`src/rtl/tamagotchi_pkg.sv`:
```
// Shared definitions for the pet stats scheduling slice.
// Holds the stat and action index encodings, the per-action command table
// (stat, signed delta, whether a second command follows), the scheduler FSM
// state encoding and small index helpers used by the scheduler and arbiter.
package tamagotchi_pkg;

    localparam int NUM_STATS   = 6;
    localparam int NUM_ACTIONS = 6;

    // Stat indices as seen on cmd_stat.
    localparam logic [2:0] STAT_HUNGER    = 3'd0;
    localparam logic [2:0] STAT_HAPPINESS = 3'd1;
    localparam logic [2:0] STAT_HEALTH    = 3'd2;
    localparam logic [2:0] STAT_HYGIENE   = 3'd3;
    localparam logic [2:0] STAT_ENERGY    = 3'd4;
    localparam logic [2:0] STAT_SOCIAL    = 3'd5;

    // Action indices, matching the act_req / grant bit positions.
    localparam logic [2:0] ACT_FEED  = 3'd0;
    localparam logic [2:0] ACT_PLAY  = 3'd1;
    localparam logic [2:0] ACT_CLEAN = 3'd2;
    localparam logic [2:0] ACT_SLEEP = 3'd3;
    localparam logic [2:0] ACT_HEAL  = 3'd4;
    localparam logic [2:0] ACT_CHAT  = 3'd5;

    // Decay always subtracts one (two's complement 4-bit).
    localparam logic [3:0] DECAY_DELTA = 4'hF;
    // Skip value that never matches a stat index, i.e. "skip nothing".
    localparam logic [2:0] NO_SKIP     = 3'd7;

    typedef struct packed {
        logic [2:0] stat;
        logic [3:0] delta;
    } stat_cmd_t;

    typedef struct packed {
        stat_cmd_t first;
        stat_cmd_t second;
        logic      has_second;
    } action_entry_t;

    // Deltas are 4-bit two's complement: 4'hF = -1, 4'hE = -2.
    localparam action_entry_t FEED_ENTRY = '{
        first:  '{stat: STAT_HUNGER,    delta: 4'h4},
        second: '{stat: STAT_HYGIENE,   delta: 4'hF},
        has_second: 1'b1};
    localparam action_entry_t PLAY_ENTRY = '{
        first:  '{stat: STAT_HAPPINESS, delta: 4'h3},
        second: '{stat: STAT_ENERGY,    delta: 4'hE},
        has_second: 1'b1};
    localparam action_entry_t CLEAN_ENTRY = '{
        first:  '{stat: STAT_HYGIENE,   delta: 4'h4},
        second: '{stat: STAT_HUNGER,    delta: 4'h0},
        has_second: 1'b0};
    localparam action_entry_t SLEEP_ENTRY = '{
        first:  '{stat: STAT_ENERGY,    delta: 4'h5},
        second: '{stat: STAT_SOCIAL,    delta: 4'hF},
        has_second: 1'b1};
    localparam action_entry_t HEAL_ENTRY = '{
        first:  '{stat: STAT_HEALTH,    delta: 4'h3},
        second: '{stat: STAT_HAPPINESS, delta: 4'hF},
        has_second: 1'b1};
    localparam action_entry_t CHAT_ENTRY = '{
        first:  '{stat: STAT_SOCIAL,    delta: 4'h3},
        second: '{stat: STAT_ENERGY,    delta: 4'hF},
        has_second: 1'b1};

    typedef enum logic [1:0] {
        ST_IDLE  = 2'd0,
        ST_CMD_A = 2'd1,
        ST_CMD_B = 2'd2,
        ST_DECAY = 2'd3
    } sched_state_e;

    function automatic action_entry_t action_lookup(input logic [2:0] act);
        action_entry_t e;
        case (act)
            ACT_FEED:  e = FEED_ENTRY;
            ACT_PLAY:  e = PLAY_ENTRY;
            ACT_CLEAN: e = CLEAN_ENTRY;
            ACT_SLEEP: e = SLEEP_ENTRY;
            ACT_HEAL:  e = HEAL_ENTRY;
            ACT_CHAT:  e = CHAT_ENTRY;
            default:   e = '0;
        endcase
        return e;
    endfunction

    // (a + b) mod 6 for operands already in 0..5.
    function automatic logic [2:0] wrap6_add(input logic [2:0] a, input logic [2:0] b);
        logic [3:0] s;
        s = {1'b0, a} + {1'b0, b};
        if (s >= 4'd6) begin
            s = s - 4'd6;
        end else begin
            s = s;
        end
        return s[2:0];
    endfunction

    function automatic logic [2:0] onehot6_to_idx(input logic [5:0] oh);
        logic [2:0] idx;
        case (oh)
            6'b000001: idx = 3'd0;
            6'b000010: idx = 3'd1;
            6'b000100: idx = 3'd2;
            6'b001000: idx = 3'd3;
            6'b010000: idx = 3'd4;
            6'b100000: idx = 3'd5;
            default:   idx = 3'd0;
        endcase
        return idx;
    endfunction

    // First stat index of a decay sweep, stepping over the skipped one.
    function automatic logic [2:0] first_decay_idx(input logic [2:0] skip);
        logic [2:0] idx;
        if (skip == 3'd0) begin
            idx = 3'd1;
        end else begin
            idx = 3'd0;
        end
        return idx;
    endfunction

    // Next stat index of a decay sweep; a result >= 6 means the sweep is done.
    function automatic logic [2:0] next_decay_idx(input logic [2:0] idx, input logic [2:0] skip);
        logic [2:0] n;
        n = idx + 3'd1;
        if (n == skip) begin
            n = n + 3'd1;
        end else begin
            n = n;
        end
        return n;
    endfunction

endpackage

```
`src/rtl/stats_action_scheduler_rr_arbiter6.sv`:
```
// rr_arbiter6: combinational six-way round-robin arbiter.
// Picks the lowest pending index at or after ptr (wrapping past 5 to 0).
// Ports:
//   pending  [5:0] in   outstanding requests
//   ptr      [2:0] in   search start, 0..5
//   grant    [5:0] out  one-hot winner, zero when nothing is pending
//   next_ptr [2:0] out  winner + 1 mod 6, or ptr when nothing is pending
module rr_arbiter6
    import tamagotchi_pkg::*;
(
    input  logic [5:0] pending,
    input  logic [2:0] ptr,
    output logic [5:0] grant,
    output logic [2:0] next_ptr
);

    logic       found_s;
    logic [2:0] cand_s;

    // Scan the six positions starting at ptr and keep the first pending one.
    always_comb begin
        grant    = 6'd0;
        next_ptr = ptr;
        found_s  = 1'b0;
        cand_s   = 3'd0;
        for (int k = 0; k < NUM_ACTIONS; k++) begin
            cand_s = wrap6_add(ptr, 3'(k));
            if (!found_s && pending[cand_s]) begin
                found_s        = 1'b1;
                grant[cand_s]  = 1'b1;
                next_ptr       = wrap6_add(cand_s, 3'd1);
            end else begin
                found_s = found_s;
            end
        end
    end

endmodule

```
`src/rtl/stats_action_scheduler.sv`:
```
// stats_action_scheduler: sequences every write into the pet stats datapath.
// Six action buttons are edge-captured into pending requests and granted
// round-robin; a free-running decay timer periodically requests a sweep that
// subtracts one from every stat. Each granted job is expanded into signed
// delta commands on a valid/ready port. Decay beats actions at arbitration,
// and nothing preempts a job already running.
// Optional build macro DECAY_JITTER_EN: when defined, rand_in[2:0] sampled on
// entry to a decay sweep names a stat (if < 6) that the sweep skips.
// Ports:
//   clk, reset     clock; synchronous active-high reset
//   act_req   [5:0] level action buttons (feed, play, clean, sleep, heal, chat)
//   rand_in   [3:0] LFSR value (used only with DECAY_JITTER_EN)
//   cmd_ready       datapath accepts the command this cycle
//   cmd_valid       command present; cmd_stat / cmd_delta stable until accepted
//   cmd_stat  [2:0] stat index
//   cmd_delta [3:0] signed delta
//   grant     [5:0] one-cycle one-hot pulse per granted action
//   decay_tick      one-cycle pulse on decay timer wrap
//   busy            scheduler is running a job
module stats_action_scheduler
    import tamagotchi_pkg::*;
#(
    parameter logic [23:0] MAX_COUNT = 24'd10_000_000
) (
    input  logic       clk,
    input  logic       reset,
    input  logic [5:0] act_req,
    input  logic [3:0] rand_in,
    input  logic       cmd_ready,
    output logic       cmd_valid,
    output logic [2:0] cmd_stat,
    output logic [3:0] cmd_delta,
    output logic [5:0] grant,
    output logic       decay_tick,
    output logic       busy
);

    sched_state_e  state_r;
    logic [5:0]    act_prev_r;
    logic [5:0]    pending_r;
    logic          decay_pend_r;
    logic [23:0]   count_r;
    logic [2:0]    ptr_r;
    logic [2:0]    cur_act_r;
    logic [2:0]    idx_r;

    logic [5:0]    edge_s;
    logic          wrap_s;
    logic          take_decay_s;
    logic          take_action_s;
    logic [5:0]    grant_clear_s;
    logic          decay_pend_next_s;
    logic [5:0]    arb_grant_s;
    logic [2:0]    arb_next_ptr_s;
    action_entry_t entry_s;
    logic [2:0]    skip_entry_s;
    logic [2:0]    skip_cur_s;
    logic [2:0]    nxt_idx_s;
    logic          unused_rand_s;

`ifdef DECAY_JITTER_EN
    logic [2:0] skip_r;

    assign skip_entry_s  = rand_in[2:0];
    assign skip_cur_s    = skip_r;
    assign unused_rand_s = rand_in[3];

    // Latch the jitter skip index when a decay sweep starts.
    always_ff @(posedge clk) begin
        if (reset) begin
            skip_r <= NO_SKIP;
        end else if (take_decay_s) begin
            skip_r <= rand_in[2:0];
        end else begin
            skip_r <= skip_r;
        end
    end
`else
    assign skip_entry_s  = NO_SKIP;
    assign skip_cur_s    = NO_SKIP;
    assign unused_rand_s = ^rand_in;
`endif

    rr_arbiter6 u_arb (
        .pending  (pending_r),
        .ptr      (ptr_r),
        .grant    (arb_grant_s),
        .next_ptr (arb_next_ptr_s)
    );

    assign edge_s        = act_req & ~act_prev_r;
    assign wrap_s        = (count_r == (MAX_COUNT - 24'd1));
    assign take_decay_s  = (state_r == ST_IDLE) && decay_pend_r;
    assign take_action_s = (state_r == ST_IDLE) && !decay_pend_r && (pending_r != 6'd0);
    assign grant_clear_s = take_action_s ? arb_grant_s : 6'd0;
    assign entry_s       = action_lookup(cur_act_r);
    assign nxt_idx_s     = next_decay_idx(idx_r, skip_cur_s);

    // A wrap only arms the decay request when none is outstanding; a wrap that
    // lands while one is already pending is dropped, even on the take cycle.
    always_comb begin
        decay_pend_next_s = decay_pend_r;
        if (wrap_s && !decay_pend_r) begin
            decay_pend_next_s = 1'b1;
        end else if (take_decay_s) begin
            decay_pend_next_s = 1'b0;
        end else begin
            decay_pend_next_s = decay_pend_r;
        end
    end

    // Decay timer, button edge capture and pending request bookkeeping.
    always_ff @(posedge clk) begin
        if (reset) begin
            act_prev_r   <= 6'b111111;
            pending_r    <= 6'd0;
            decay_pend_r <= 1'b0;
            count_r      <= 24'd0;
            decay_tick   <= 1'b0;
            grant        <= 6'd0;
        end else begin
            act_prev_r   <= act_req;
            // A new edge in the grant cycle re-arms the request.
            pending_r    <= (pending_r & ~grant_clear_s) | edge_s;
            decay_pend_r <= decay_pend_next_s;
            count_r      <= wrap_s ? 24'd0 : (count_r + 24'd1);
            decay_tick   <= wrap_s;
            grant        <= grant_clear_s;
        end
    end

    // Scheduler FSM: each job spends one cycle after entry before raising
    // cmd_valid, then advances one command per handshake.
    always_ff @(posedge clk) begin
        if (reset) begin
            state_r   <= ST_IDLE;
            ptr_r     <= 3'd0;
            cur_act_r <= 3'd0;
            idx_r     <= 3'd0;
            cmd_valid <= 1'b0;
            cmd_stat  <= 3'd0;
            cmd_delta <= 4'd0;
            busy      <= 1'b0;
        end else begin
            case (state_r)
                ST_IDLE: begin
                    cmd_valid <= 1'b0;
                    if (decay_pend_r) begin
                        state_r <= ST_DECAY;
                        busy    <= 1'b1;
                        idx_r   <= first_decay_idx(skip_entry_s);
                    end else if (pending_r != 6'd0) begin
                        state_r   <= ST_CMD_A;
                        busy      <= 1'b1;
                        ptr_r     <= arb_next_ptr_s;
                        cur_act_r <= onehot6_to_idx(arb_grant_s);
                    end else begin
                        busy <= 1'b0;
                    end
                end

                ST_CMD_A: begin
                    if (!cmd_valid) begin
                        cmd_valid <= 1'b1;
                        cmd_stat  <= entry_s.first.stat;
                        cmd_delta <= entry_s.first.delta;
                    end else if (cmd_ready) begin
                        if (entry_s.has_second) begin
                            state_r   <= ST_CMD_B;
                            cmd_stat  <= entry_s.second.stat;
                            cmd_delta <= entry_s.second.delta;
                        end else begin
                            state_r   <= ST_IDLE;
                            busy      <= 1'b0;
                            cmd_valid <= 1'b0;
                            cmd_stat  <= 3'd0;
                            cmd_delta <= 4'd0;
                        end
                    end else begin
                        cmd_valid <= cmd_valid;
                    end
                end

                ST_CMD_B: begin
                    if (cmd_ready) begin
                        state_r   <= ST_IDLE;
                        busy      <= 1'b0;
                        cmd_valid <= 1'b0;
                        cmd_stat  <= 3'd0;
                        cmd_delta <= 4'd0;
                    end else begin
                        cmd_valid <= cmd_valid;
                    end
                end

                ST_DECAY: begin
                    if (!cmd_valid) begin
                        cmd_valid <= 1'b1;
                        cmd_stat  <= idx_r;
                        cmd_delta <= DECAY_DELTA;
                    end else if (cmd_ready) begin
                        if (nxt_idx_s >= 3'(NUM_STATS)) begin
                            state_r   <= ST_IDLE;
                            busy      <= 1'b0;
                            cmd_valid <= 1'b0;
                            cmd_stat  <= 3'd0;
                            cmd_delta <= 4'd0;
                        end else begin
                            idx_r    <= nxt_idx_s;
                            cmd_stat <= nxt_idx_s;
                        end
                    end else begin
                        cmd_valid <= cmd_valid;
                    end
                end

                default: begin
                    state_r   <= ST_IDLE;
                    busy      <= 1'b0;
                    cmd_valid <= 1'b0;
                end
            endcase
        end
    end

endmodule

```
`config.mk`:
```
export PLATFORM = asap7
export DESIGN_NAME = stats_action_scheduler
export DESIGN_NICKNAME = d
export VERILOG_FILES = /design/src/rtl/tamagotchi_pkg.sv /design/src/rtl/stats_action_scheduler_rr_arbiter6.sv /design/src/rtl/stats_action_scheduler.sv
export SDC_FILE = /design/constraint.sdc
export NUM_CORES = 1
export LEC_CHECK = 0
export ABC_AREA = 0
export BUFFER_PORTS_ARGS = -buffer_cell BUFx4_ASAP7_75t_R
export CAP_MARGIN = 20
export CELL_PAD_IN_SITES_DETAIL_PLACEMENT = 1
export CELL_PAD_IN_SITES_GLOBAL_PLACEMENT = 1
export CORE_UTILIZATION = 43
export CORNER = TC
export DETAILED_ROUTE_END_ITERATION = 7
export GPL_TIMING_DRIVEN = 1
export MAX_ROUTING_LAYER = M5
export PLACE_DENSITY_LB_ADDON = 0.15
export SYNTH_ARGS = -nofsm -noshare
export SYNTH_HDL_FRONTEND = slang
export SYNTH_SLANG_ARGS = --single-unit
```
`constraint.sdc`:
```
# times in ps, capacitances in fF
create_clock -name clk -period 828 [get_ports clk]
set_clock_uncertainty 20 [all_clocks]
set_input_delay 82.8 -clock clk [delete_from_list [all_inputs] [get_ports clk]]
set_output_delay 82.8 -clock clk [all_outputs]
set_load 2 [all_outputs]
```
==> summary.txt, run 1 <==
Clocking
  – Post-CTS Setup Inserts: 0
  – Clock Latency Late Sink: roughly 64 ps
  – CTS Hold Bufs: 0
  – Clock Path Buffers: 2
  – TritonCTS Buffers: 9
  – CTS root buf: BUFx4
  – CTS H-tree depth: 3
  – CTS resizes: 0
  – Clk pin slew, worst setup/hold paths: approximately 25 ps
  – Clock tree sinks: 64
  – TritonCTS clock tree: done

Timing
  – Hold Worst Slack: between 20 and 30 ps
  – FMAX: around 1800 MHz
  – Actual slew at the worst max-slew pin: 189 ps
  – Slew headroom: 0.411
  – Max-slew violations: 0
  – TNS Setup: 0 ps
  – PnR worst setup slack: around 290 ps
  – Final min period: ~540 ps
  – Setup violators final: 0
  – Fin crit share: 0.654
  – Unrepaired setup endpoints after global routing: false
  – Final hold viol count: 0

Route
  – DR iter-0 viols: slightly below 90
  – DRC viols: 0
  – Via count: 4081
  – Post-route ant nets: 0
  – Pre-antenna DRT Iters: 3
  – WL/cell: 2.05 um
  – Post-Route WL: roughly 1.1 mm
  – Vias per cell: ~7.3

Power
  – Max IR drop VDD: around 1.7 mV
  – Total Power: approximately 0.39 mW
  – Total power per unit cell area: 6460 mW/mm^2
  – Clk pwr share: 0.159
  – Total internal power: ~0.24 mW
  – LEAKAGE: 54.7 nW
  – Sw Pwr: 0.159 mW
  – Sw frac: 0.404
  – Combinational Power Share: 0.512
  – Sequential Power Share: 0.329

Final layout
  – Sequential cell area: around 19 sq um
  – Layout area overhead: 8.37%
  – Diodes inserted: 0
  – Fraction of layout cells with a size suffix above 1: 0.293
  – Final net count: approximately 480
  – Post-Layout Inst Area: between 60 and 70 sq um
  – Multi-input gate area: about 34 sq um
  – Fillers: 851

Logic synthesis
  – Synth Warn #: 1
  – Most instantiated cells after synthesis: DFFHQNx1 (64), INVx1 (47), AND3x1 (46)
  – FFs w/ async S/R, synth: 0
  – Register area share after synthesis: 0.331
  – Post-synth top flop: DFFHQNx1
  – Most numerous cell in the Yosys netlist: DFFHQNx1
  – Post-synth cell types: 35
  – Post-synth top area share: 0.331
  – Area contributors post-synth: DFFHQNx1 (33%), AND3x1 (7.1%), NAND2x1 (6.2%)
  – Mapped cell area: roughly 56 sq um
  – Syn_area_per_cell: around 0.12 sq um
  – Yosys reg bits: 64
  – Largest area contributor in the netlist: DFFHQNx1
  – Net Count, Synth: between 400 and 500
  – Mapped Cells: about 460

Die
  – Initial Utilization: 0.437
  – Core ar.: 129 sq um
  – FP Rows: 42
  – Die width: 13.5 um
  – Die area: ~180 sq um
  – Chip height: 13.5 um
  – IO Pins: 29

Job
  – Max Cap Viol: 0

Worst setup path
  – R2R depth: 9
  – Crit Path Category: reg2reg
  – Worst Path Required: slightly below 900 ps
  – Crit path max fanout: 14
  – Crit-path max cell delay: around 100 ps
  – CP Cell Sequence: INVx1, AND2x2, AOI221x1, OA211x2, AND5x1, AO33x2, AO21x1, OR2x2, OA21x2
  – WP data arrival: roughly 580 ps
  – Startpoint types: flip-flop
  – Slowest cell on crit path: DFFHQNx1
  – Crit path capture type: flip-flop

Placed design
  – Routability Congestion: 0.548
  – Pre-CTS setup slack: around 290 ps
  – Dpl cell area: 59.6 sq um
  – Port bufs: 24
  – Post-DP HPWL: just over 800 um

GRT
  – GRT overflow: 0
  – Largest net degree at the start of global routing: 29
  – GR Util M4: 0.0209
  – First-pass GRT wire length: around 1.9 mm
  – Vias in the first global route: a little under 4000
  – M2 GRT Util: 0.188
  – GRT Util Overall: 0.103
  – M3 Usage GRT: 0.159
  – Gr busiest metal: M2

Status
  – Status: completed

Min path
  – Hold Path Stages: 2
  – Hold Crit Class: in2reg
[metrics by stage]
step	util	cells
after floorplan	-	458
after global placement	0.461	542
after detailed placement	0.461	542
after CTS	0.473	558
after global routing	0.473	558
final	0.473	558
[cell type report]
cell class              count  area share
well taps                  84      0.0401
repair buffers             25      0.0415
multi-input cells         322       0.554
inverters                  47      0.0336
clock inverters             6     0.00859
clock buffers              10      0.0169
flip-flops and latches     64       0.305
[flip-flops by register name, summed over array words and instances, names as in the netlist]
signal / flops
state_r: 2
cmd_stat: 3
act_prev_r: 6
count_r: 24
busy: 1
decay_tick: 1
ptr_r: 3
cur_act_r: 3
idx_r: 3
decay_pend_r: 1
cmd_delta: 4
grant: 6
pending_r: 6
cmd_valid: 1
[metal layers]
layer / up-vias / routed length, um
M5: 0 / 19
M4: 24 / 50
M7: - / 0
M1: 1642 / -
M3: 127 / 557
M6: 0 / 0
M2: 2288 / 514
[critical path, delay by kind of cell (launching register included)]
family	cells	cell delay, ps
AOI/OAI and AO/OA	5	210
buffers and inverters	1	68
DFF	1	102
and+or+nand+nor	3	133
[kinds of logic after synthesis]
kind of cell | count (synthesis) | synth area share
compound gates | 125 | 0.271
xor+xnor | 11 | 0.0315
flops | 64 | 0.331
buf+inv | 72 | 0.0688
fa+ha+maj | 1 | 0.00233
simple gates | 185 | 0.295
[power groups by stage]
stage	clock network, mW	registers [mW]	logic [mW]
detailed placement	0	0.134	0.202
finish	0.0629	0.130	0.202
CTS	0.0644	0.130	0.202
floorplan	0	0.124	0.186
global route	0.0672	0.131	0.212
global placement	0	0.134	0.200
[layout by cell type, fill, tap and decap left out, drive strengths merged, types with 7 or more instances in the layout]
| master | count |
|---|---|
| DFFHQN | 64 |
| AND2 | 26 |
| AO22 | 7 |
| INV | 53 |
| NAND2 | 40 |
| XOR2 | 8 |
| OR3 | 14 |
| AO21 | 26 |
| OR4 | 10 |
| OAI21 | 12 |
| OR2 | 16 |
| OA21 | 22 |
| AOI21 | 7 |
| NOR2 | 20 |
| OA211 | 12 |
| AOI22 | 7 |
| AND3 | 46 |
| AO221 | 7 |
| BUF | 35 |
[path summary, 6_finish.rpt]
| check | startpoint | end | slack (ps) |
|---|---|---|---|
| max | ptr_r[2] | cur_act_r[0] | 287 |
| min | act_req[4] | act_prev_r[4] | 27 |
| max reg2reg | ptr_r[2] | cur_act_r[0] | 287 |
| min reg2reg | act_prev_r[4] | pending_r[4] | 36 |
No activity file was read; power rests on OpenSTA's default activity.
==> run 2, diff against run 1 <==
==> constraint.sdc (replaced) <==
# times in ps, capacitances in fF
create_clock -name clk -period 490 [get_ports clk]
set_clock_uncertainty 20 [all_clocks]
set_input_delay 49 -clock clk [delete_from_list [all_inputs] [get_ports clk]]
set_output_delay 49 -clock clk [all_outputs]
set_load 2 [all_outputs]
==> summary.txt, run 2 (synthesis results as in run 1) <==
Worst setup path
  – WP data arrival: 507 ps (-74 ps)
  – Worst r2r src: ptr_r[1]
  – CP top delay family: compound AO/OA/AOI/OAI gates
  – Startpoint types: flip-flop
  – CP Cell Sequence: BUFx6f, INVx1, AND2x2, AOI221x1, OA211x2, AND5x1, AO33x2, AO21x1, OR2x2, OA21x2
  – Crit Path Category: reg2reg
  – Crit path capture type: flip-flop
  – WP buf/inv: 2 (+1)
  – Crit path max fanout: 18 (+4)
  – Worst Path Required: 529 ps (-339 ps)
  – Slowest cell on crit path: OA211x2
  – Crit-path max cell delay: 65 ps (-36 ps)
  – Flop-to-flop setup slack: 22 ps (-265 ps)
  – Crit path launch: ptr_r[1]

Clocking
  – CTS resizes: 0 (unchanged)
  – Post-CTS Setup Inserts: 0 (unchanged)
  – CTS Hold Bufs: 6 (+6)
  – TritonCTS clock tree: done
  – Clock Path Buffers: 2 (unchanged)
  – Clk pin slew, worst setup/hold paths: 22 ps (-3 ps)
  – CTS root buf: BUFx4
  – Clock Latency Late Sink: 63 ps (about the same)
  – TritonCTS Buffers: 9 (unchanged)
  – Clock tree sinks: 64 (unchanged)
  – CTS H-tree depth: 3 (unchanged)

Final layout
  – Most frequent cells in the layout: DFFHQNx1 (64), INVx1 (47), AND3x1 (46)
  – Diodes inserted: 0 (unchanged)
  – Fillers: 895 (+5.2%)
  – Most common cell after layout, fill and taps aside: DFFHQNx1
  – Fraction of layout cells with a size suffix above 1: 0.314 (+0.0203)
  – Non-Filler Instances: 572 (+2.5%)
  – Sequential cell area: 18.7 sq um (unchanged)
  – Top reg by flops: count_r
  – Layout area overhead: 11.8%
  – Max reg flops: 24 (unchanged)
  – Final net count: 497 (+3.1%)
  – Multi-input gate area: 33.9 sq um (unchanged)

Die
  – Core ar.: 129 sq um (unchanged)
  – Die area: 181 sq um (unchanged)
  – Die width: 13.5 um (unchanged)
  – Initial Utilization: 0.437 (unchanged)
  – IO Pins: 29 (unchanged)
  – Chip height: 13.5 um (unchanged)
  – FP Rows: 42 (unchanged)

Power
  – Max IR drop VDD: 3.26 mV (+87%)
  – Total power per unit cell area: 11200 mW/mm^2 (+74%)
  – LEAKAGE: 58.2 nW (+6.4%)

Placed design
  – Port bufs: 24 (unchanged)
  – Post-DP HPWL: 829 um (+1.0%)
  – Placed Cells: 551 (+1.7%)
  – Routability Congestion: 0.550 (+0.27%)

Job
  – Max Cap Viol: 0 (unchanged)

Timing
  – Unrepaired setup endpoints after global routing: false
  – Max-slew violations: 0 (unchanged)
  – TNS Setup: 0 ps (unchanged)
  – Fin crit share: 0.955 (+0.301)
  – FMAX: 2140 MHz (+16%)
  – Final hold viol count: 0 (unchanged)
  – Setup violators final: 0 (unchanged)
  – Actual slew at the worst max-slew pin: 117 ps (-71.1 ps)
  – Hold Worst Slack: 7.49 ps (-19.7 ps)
  – Final min period: 468 ps (-73.3 ps)
  – Slew headroom: 0.633 (+0.222)

GRT
  – M2 GRT Util: 0.194 (+0.00550)
  – Vias in the first global route: 3809 (-2.8%)
  – Largest net degree at the start of global routing: 29 (unchanged)
  – GR Util M4: 0.0220 (+0.00111)
  – GRT Util Overall: 0.104 (+0.000107)
  – First-pass GRT wire length: 1.86 mm (+0.16%)
  – Gr busiest metal: M2
  – GRT overflow: 0 (unchanged)
  – M3 Usage GRT: 0.152 (-0.00735)

Min path
  – Hold_sp: reset
  – Hold Crit Class: in2reg

Route
  – WL/cell: 1.98 um (-3.0%)
  – Vias per cell: 7.25 (-0.87%)
  – DR iter-0 viols: 65 (-25%)
  – DRC viols: 0 (unchanged)
  – Pre-antenna DRT Iters: 4 (+1)
  – Post-Route WL: 1.14 mm (-0.61%)
  – Via count: 4147 (+1.6%)
  – Post-route ant nets: 0 (unchanged)

Status
  – Status: completed
## run 2: power breakdown
part | internal (mW) | switching [mW]
Combinational | 0.173 | 0.184
Clock | 0.0807 | 0.0586
Sequential | 0.189 | 0.0244
## run 2: layout make-up
type	instances	area share
multi-input combinational	322	0.537
tap	84	0.0388
sequential	64	0.296
inverter	47	0.0326
clock inverter	2	0.00277
timing repair buffer	40	0.0615
clock buffer	13	0.0312
## run 2: worst register-to-register path: stages, from the launching register on
cell and delay, ps:
DFFHQNx1 61, BUFx6f 32, INVx1 28, AND2x2 35, AOI221x1 37, OA211x2 66, AND5x1 53, AO33x2 53
AO21x1 29, OR2x2 26, OA21x2 23
## run 2: final timing paths
kind                  end  cells after the start
max          cur_act_r[0]                     10
min reg2reg  pending_r[4]                      1
min          cur_act_r[2]                      2
max reg2reg  cur_act_r[0]                     10
## run 2: metrics by stage
step | area [sq um] | util | power (mW) | setup WS (ps)
CTS | 63.1 | 0.488 | 0.711 | 28.8
detailed placement | 60.5 | 0.468 | 0.575 | 30.6
global route | 63.1 | 0.488 | 0.735 | 9.13
global placement | 60.5 | 0.468 | 0.572 | 33.8
finish | 63.1 | 0.488 | 0.709 | 22.1
floorplan | 56.4 | - | 0.523 | 20.7
## run 2: layer usage
metal	share of wire	wire, um	vias up
M7	0	0	-
M6	0	0	0
M5	0.021	24	0
M4	0.047	53	30
M3	0.48	546	120
M2	0.45	510	2326
M1	-	-	1671
==> run 3, diff against run 2 <==
==> constraint.sdc (replaced) <==
# times in ps, capacitances in fF
create_clock -name clk -period 480 [get_ports clk]
set_clock_uncertainty 20 [all_clocks]
set_input_delay 48 -clock clk [delete_from_list [all_inputs] [get_ports clk]]
set_output_delay 48 -clock clk [all_outputs]
set_load 2 [all_outputs]
==> summary.txt, run 3 (synthesis results as in run 1) <==
Status
  – Status: completed

GRT
  – M2 GRT Util: 0.194 (+0.000646)
  – M3 Usage GRT: 0.161 (+0.00957)
  – Vias in the first global route: 3982 (+4.5%)
  – Largest net degree at the start of global routing: 29 (unchanged)
  – First-pass GRT wire length: 1.91 mm (+2.9%)
  – GRT Util Overall: 0.107 (+0.00306)
  – GRT overflow: 0 (unchanged)
  – Gr busiest metal: M2
  – GR Util M4: 0.0229 (+0.000888)

Clocking
  – Clock Path Buffers: 2 (unchanged)
  – Clk pin slew, worst setup/hold paths: 22 ps (about the same)
  – CTS root buf: BUFx4
  – TritonCTS Buffers: 9 (unchanged)
  – TritonCTS clock tree: done
  – Clock Latency Late Sink: 62 ps (about the same)
  – Post-CTS Setup Inserts: 0 (unchanged)
  – Clock tree sinks: 64 (unchanged)
  – CTS H-tree depth: 3 (unchanged)

Worst setup path
  – WP data arrival: 501 ps (-6 ps)
  – Crit Path Category: reg2reg
  – Crit path max fanout: 14 (-4)
  – Slowest cell on crit path: AND4x1
  – Crit-path max cell delay: 65 ps (about the same)
  – Startpoint types: flip-flop
  – CP most frequent cell: AO221x1
  – Crit path capture type: flip-flop
  – CP Cell Sequence: BUFx3, INVx1, AND2x2, AO221x1, OA211x2, AND4x1, AO221x1, AOI21x1, AO21x1, AO32x1
  – Worst Path Required: 518 ps (-11 ps)

Die
  – Die area: 181 sq um (unchanged)
  – Initial Utilization: 0.437 (unchanged)
  – Chip height: 13.5 um (unchanged)
  – Die width: 13.5 um (unchanged)
  – IO Pins: 29 (unchanged)
  – Core ar.: 129 sq um (unchanged)
  – FP Rows: 42 (unchanged)

Power
  – Max IR drop VDD: 2.73 mV (-16%)
  – Clk pwr share: 0.177 (-0.020)
  – LEAKAGE: 58.0 nW (-0.22%)
  – Combinational Power Share: 0.517 (+0.014)
  – Total power per unit cell area: 11200 mW/mm^2 (about the same)
  – Sequential Power Share: 0.307 (+0.007)
  – Sw Pwr: 0.269 mW (+0.82%)
  – Total internal power: 0.440 mW (-0.43%)
  – Sw frac: 0.379 (+0.00292)

Route
  – DRC viols: 0 (unchanged)
  – Post-Route WL: 1.15 mm (+1.6%)
  – Via count: 4121 (-0.63%)
  – WL/cell: 2.00 um (+0.88%)
  – DR iter-0 viols: 81 (+25%)
  – Pre-antenna DRT Iters: 3 (-1)
  – Post-route ant nets: 0 (unchanged)
  – Vias per cell: 7.15 (-1.3%)

Timing
  – Final min period: 463 ps (-4.97 ps)
  – Setup violators final: 0 (unchanged)
  – Actual slew at the worst max-slew pin: 116 ps (-1.15 ps)
  – Unrepaired setup endpoints after global routing: false
  – FMAX: 2160 MHz (+1.1%)
  – Fin crit share: 0.964 (+0.00954)
  – Slew headroom: 0.637 (+0.00358)
  – PnR worst setup slack: 17.1 ps (-5.03 ps)
  – Hold Worst Slack: 5.32 ps (-2.17 ps)
  – Final hold viol count: 0 (unchanged)
  – Max-slew violations: 0 (unchanged)
  – TNS Setup: 0 ps (unchanged)

Placed design
  – Port bufs: 24 (unchanged)
  – Pre-CTS setup slack: 23.4 ps (-7.18 ps)
  – Post-DP HPWL: 840 um (+1.3%)
  – Routability Congestion: 0.550 (about the same)

Final layout
  – Most common cell after layout, fill and taps aside: DFFHQNx1
  – Fraction of layout cells with a size suffix above 1: 0.319 (+0.00558)
  – Max reg flops: 24 (unchanged)
  – Top reg by flops: count_r
  – Diodes inserted: 0 (unchanged)
  – Most frequent cells in the layout: DFFHQNx1 (64), INVx1 (47), AND3x1 (46)
  – Layout area overhead: 11.8% (unchanged)
  – Final core occ: 0.488 (unchanged)
  – Fillers: 895 (unchanged)
  – Final net count: 501 (+0.80%)

Min path
  – Hold Crit Class: in2reg

Job
  – Max Cap Viol: 0 (unchanged)
run 3: changes by cell type in the layout (fill, tap and decap cells not counted):
cell,delta
BUFx3,+5
INVx5,-1
BUFx4f,+3
BUFx10,-3
BUFx2,+1
BUFx6f,-1
run 3: final timing paths:
check | slack (ps) | cells after the start | endpoint | startpoint
worst max-delay path | 17 | 10 | pending_r[4] | ptr_r[1]
worst min-delay path | 5 | 2 | idx_r[2] | reset
worst min register to register | 35 | 1 | pending_r[2] | act_prev_r[2]
worst max register to register | 17 | 10 | pending_r[4] | ptr_r[1]
run 3: per-stage QoR:
step	area, sq um	std cells	power, mW
6_report	63.1	576	0.709
4_1_cts	63.1	576	0.712
2_1_floorplan	56.4	458	0.534
3_3_place_gp	60.8	555	0.587
5_1_grt	63.1	576	0.737
3_5_place_dp	60.8	555	0.589
run 3: area by class of cell:
type                    instances  area (sq um)  area share
well taps                      84          2.45      0.0388
inverters                      47          2.06      0.0326
clock buffers                  14          1.78      0.0282
flip-flops and latches         64          18.7       0.296
multi-input cells             322          33.9       0.537
clock inverters                 1        0.0729     0.00116
repair buffers                 44          4.17      0.0661
run 3: power groups by stage:
stage,sequential (mW),clock [mW],combinational [mW]
6_report,0.217,0.125,0.366
5_1_grt,0.219,0.132,0.385
4_1_cts,0.217,0.128,0.367
3_5_place_dp,0.224,0,0.365
3_3_place_gp,0.224,0,0.363
2_1_floorplan,0.214,0,0.320
run 3: routing by layer:
layer	vias up	routed length [um]	share of wire
M1	1678	-	-
M2	2301	521	0.45
M3	115	561	0.49
M4	27	49	0.042
M5	0	20	0.017
M6	0	0	0
M7	-	0	0
run 3: timing repair:
item / in CTS / in global routing
hold buffers: 6 / 0
resized for setup: 0 / 0
endpoints found under the hold margin: 8 / 0
run 3: critical path, delay by kind of cell, from the launching register on:
family          cells  cell delay [ps]
flops               1               61
simple gates        2              101
buf+inv             2               65
compound gates      6              205
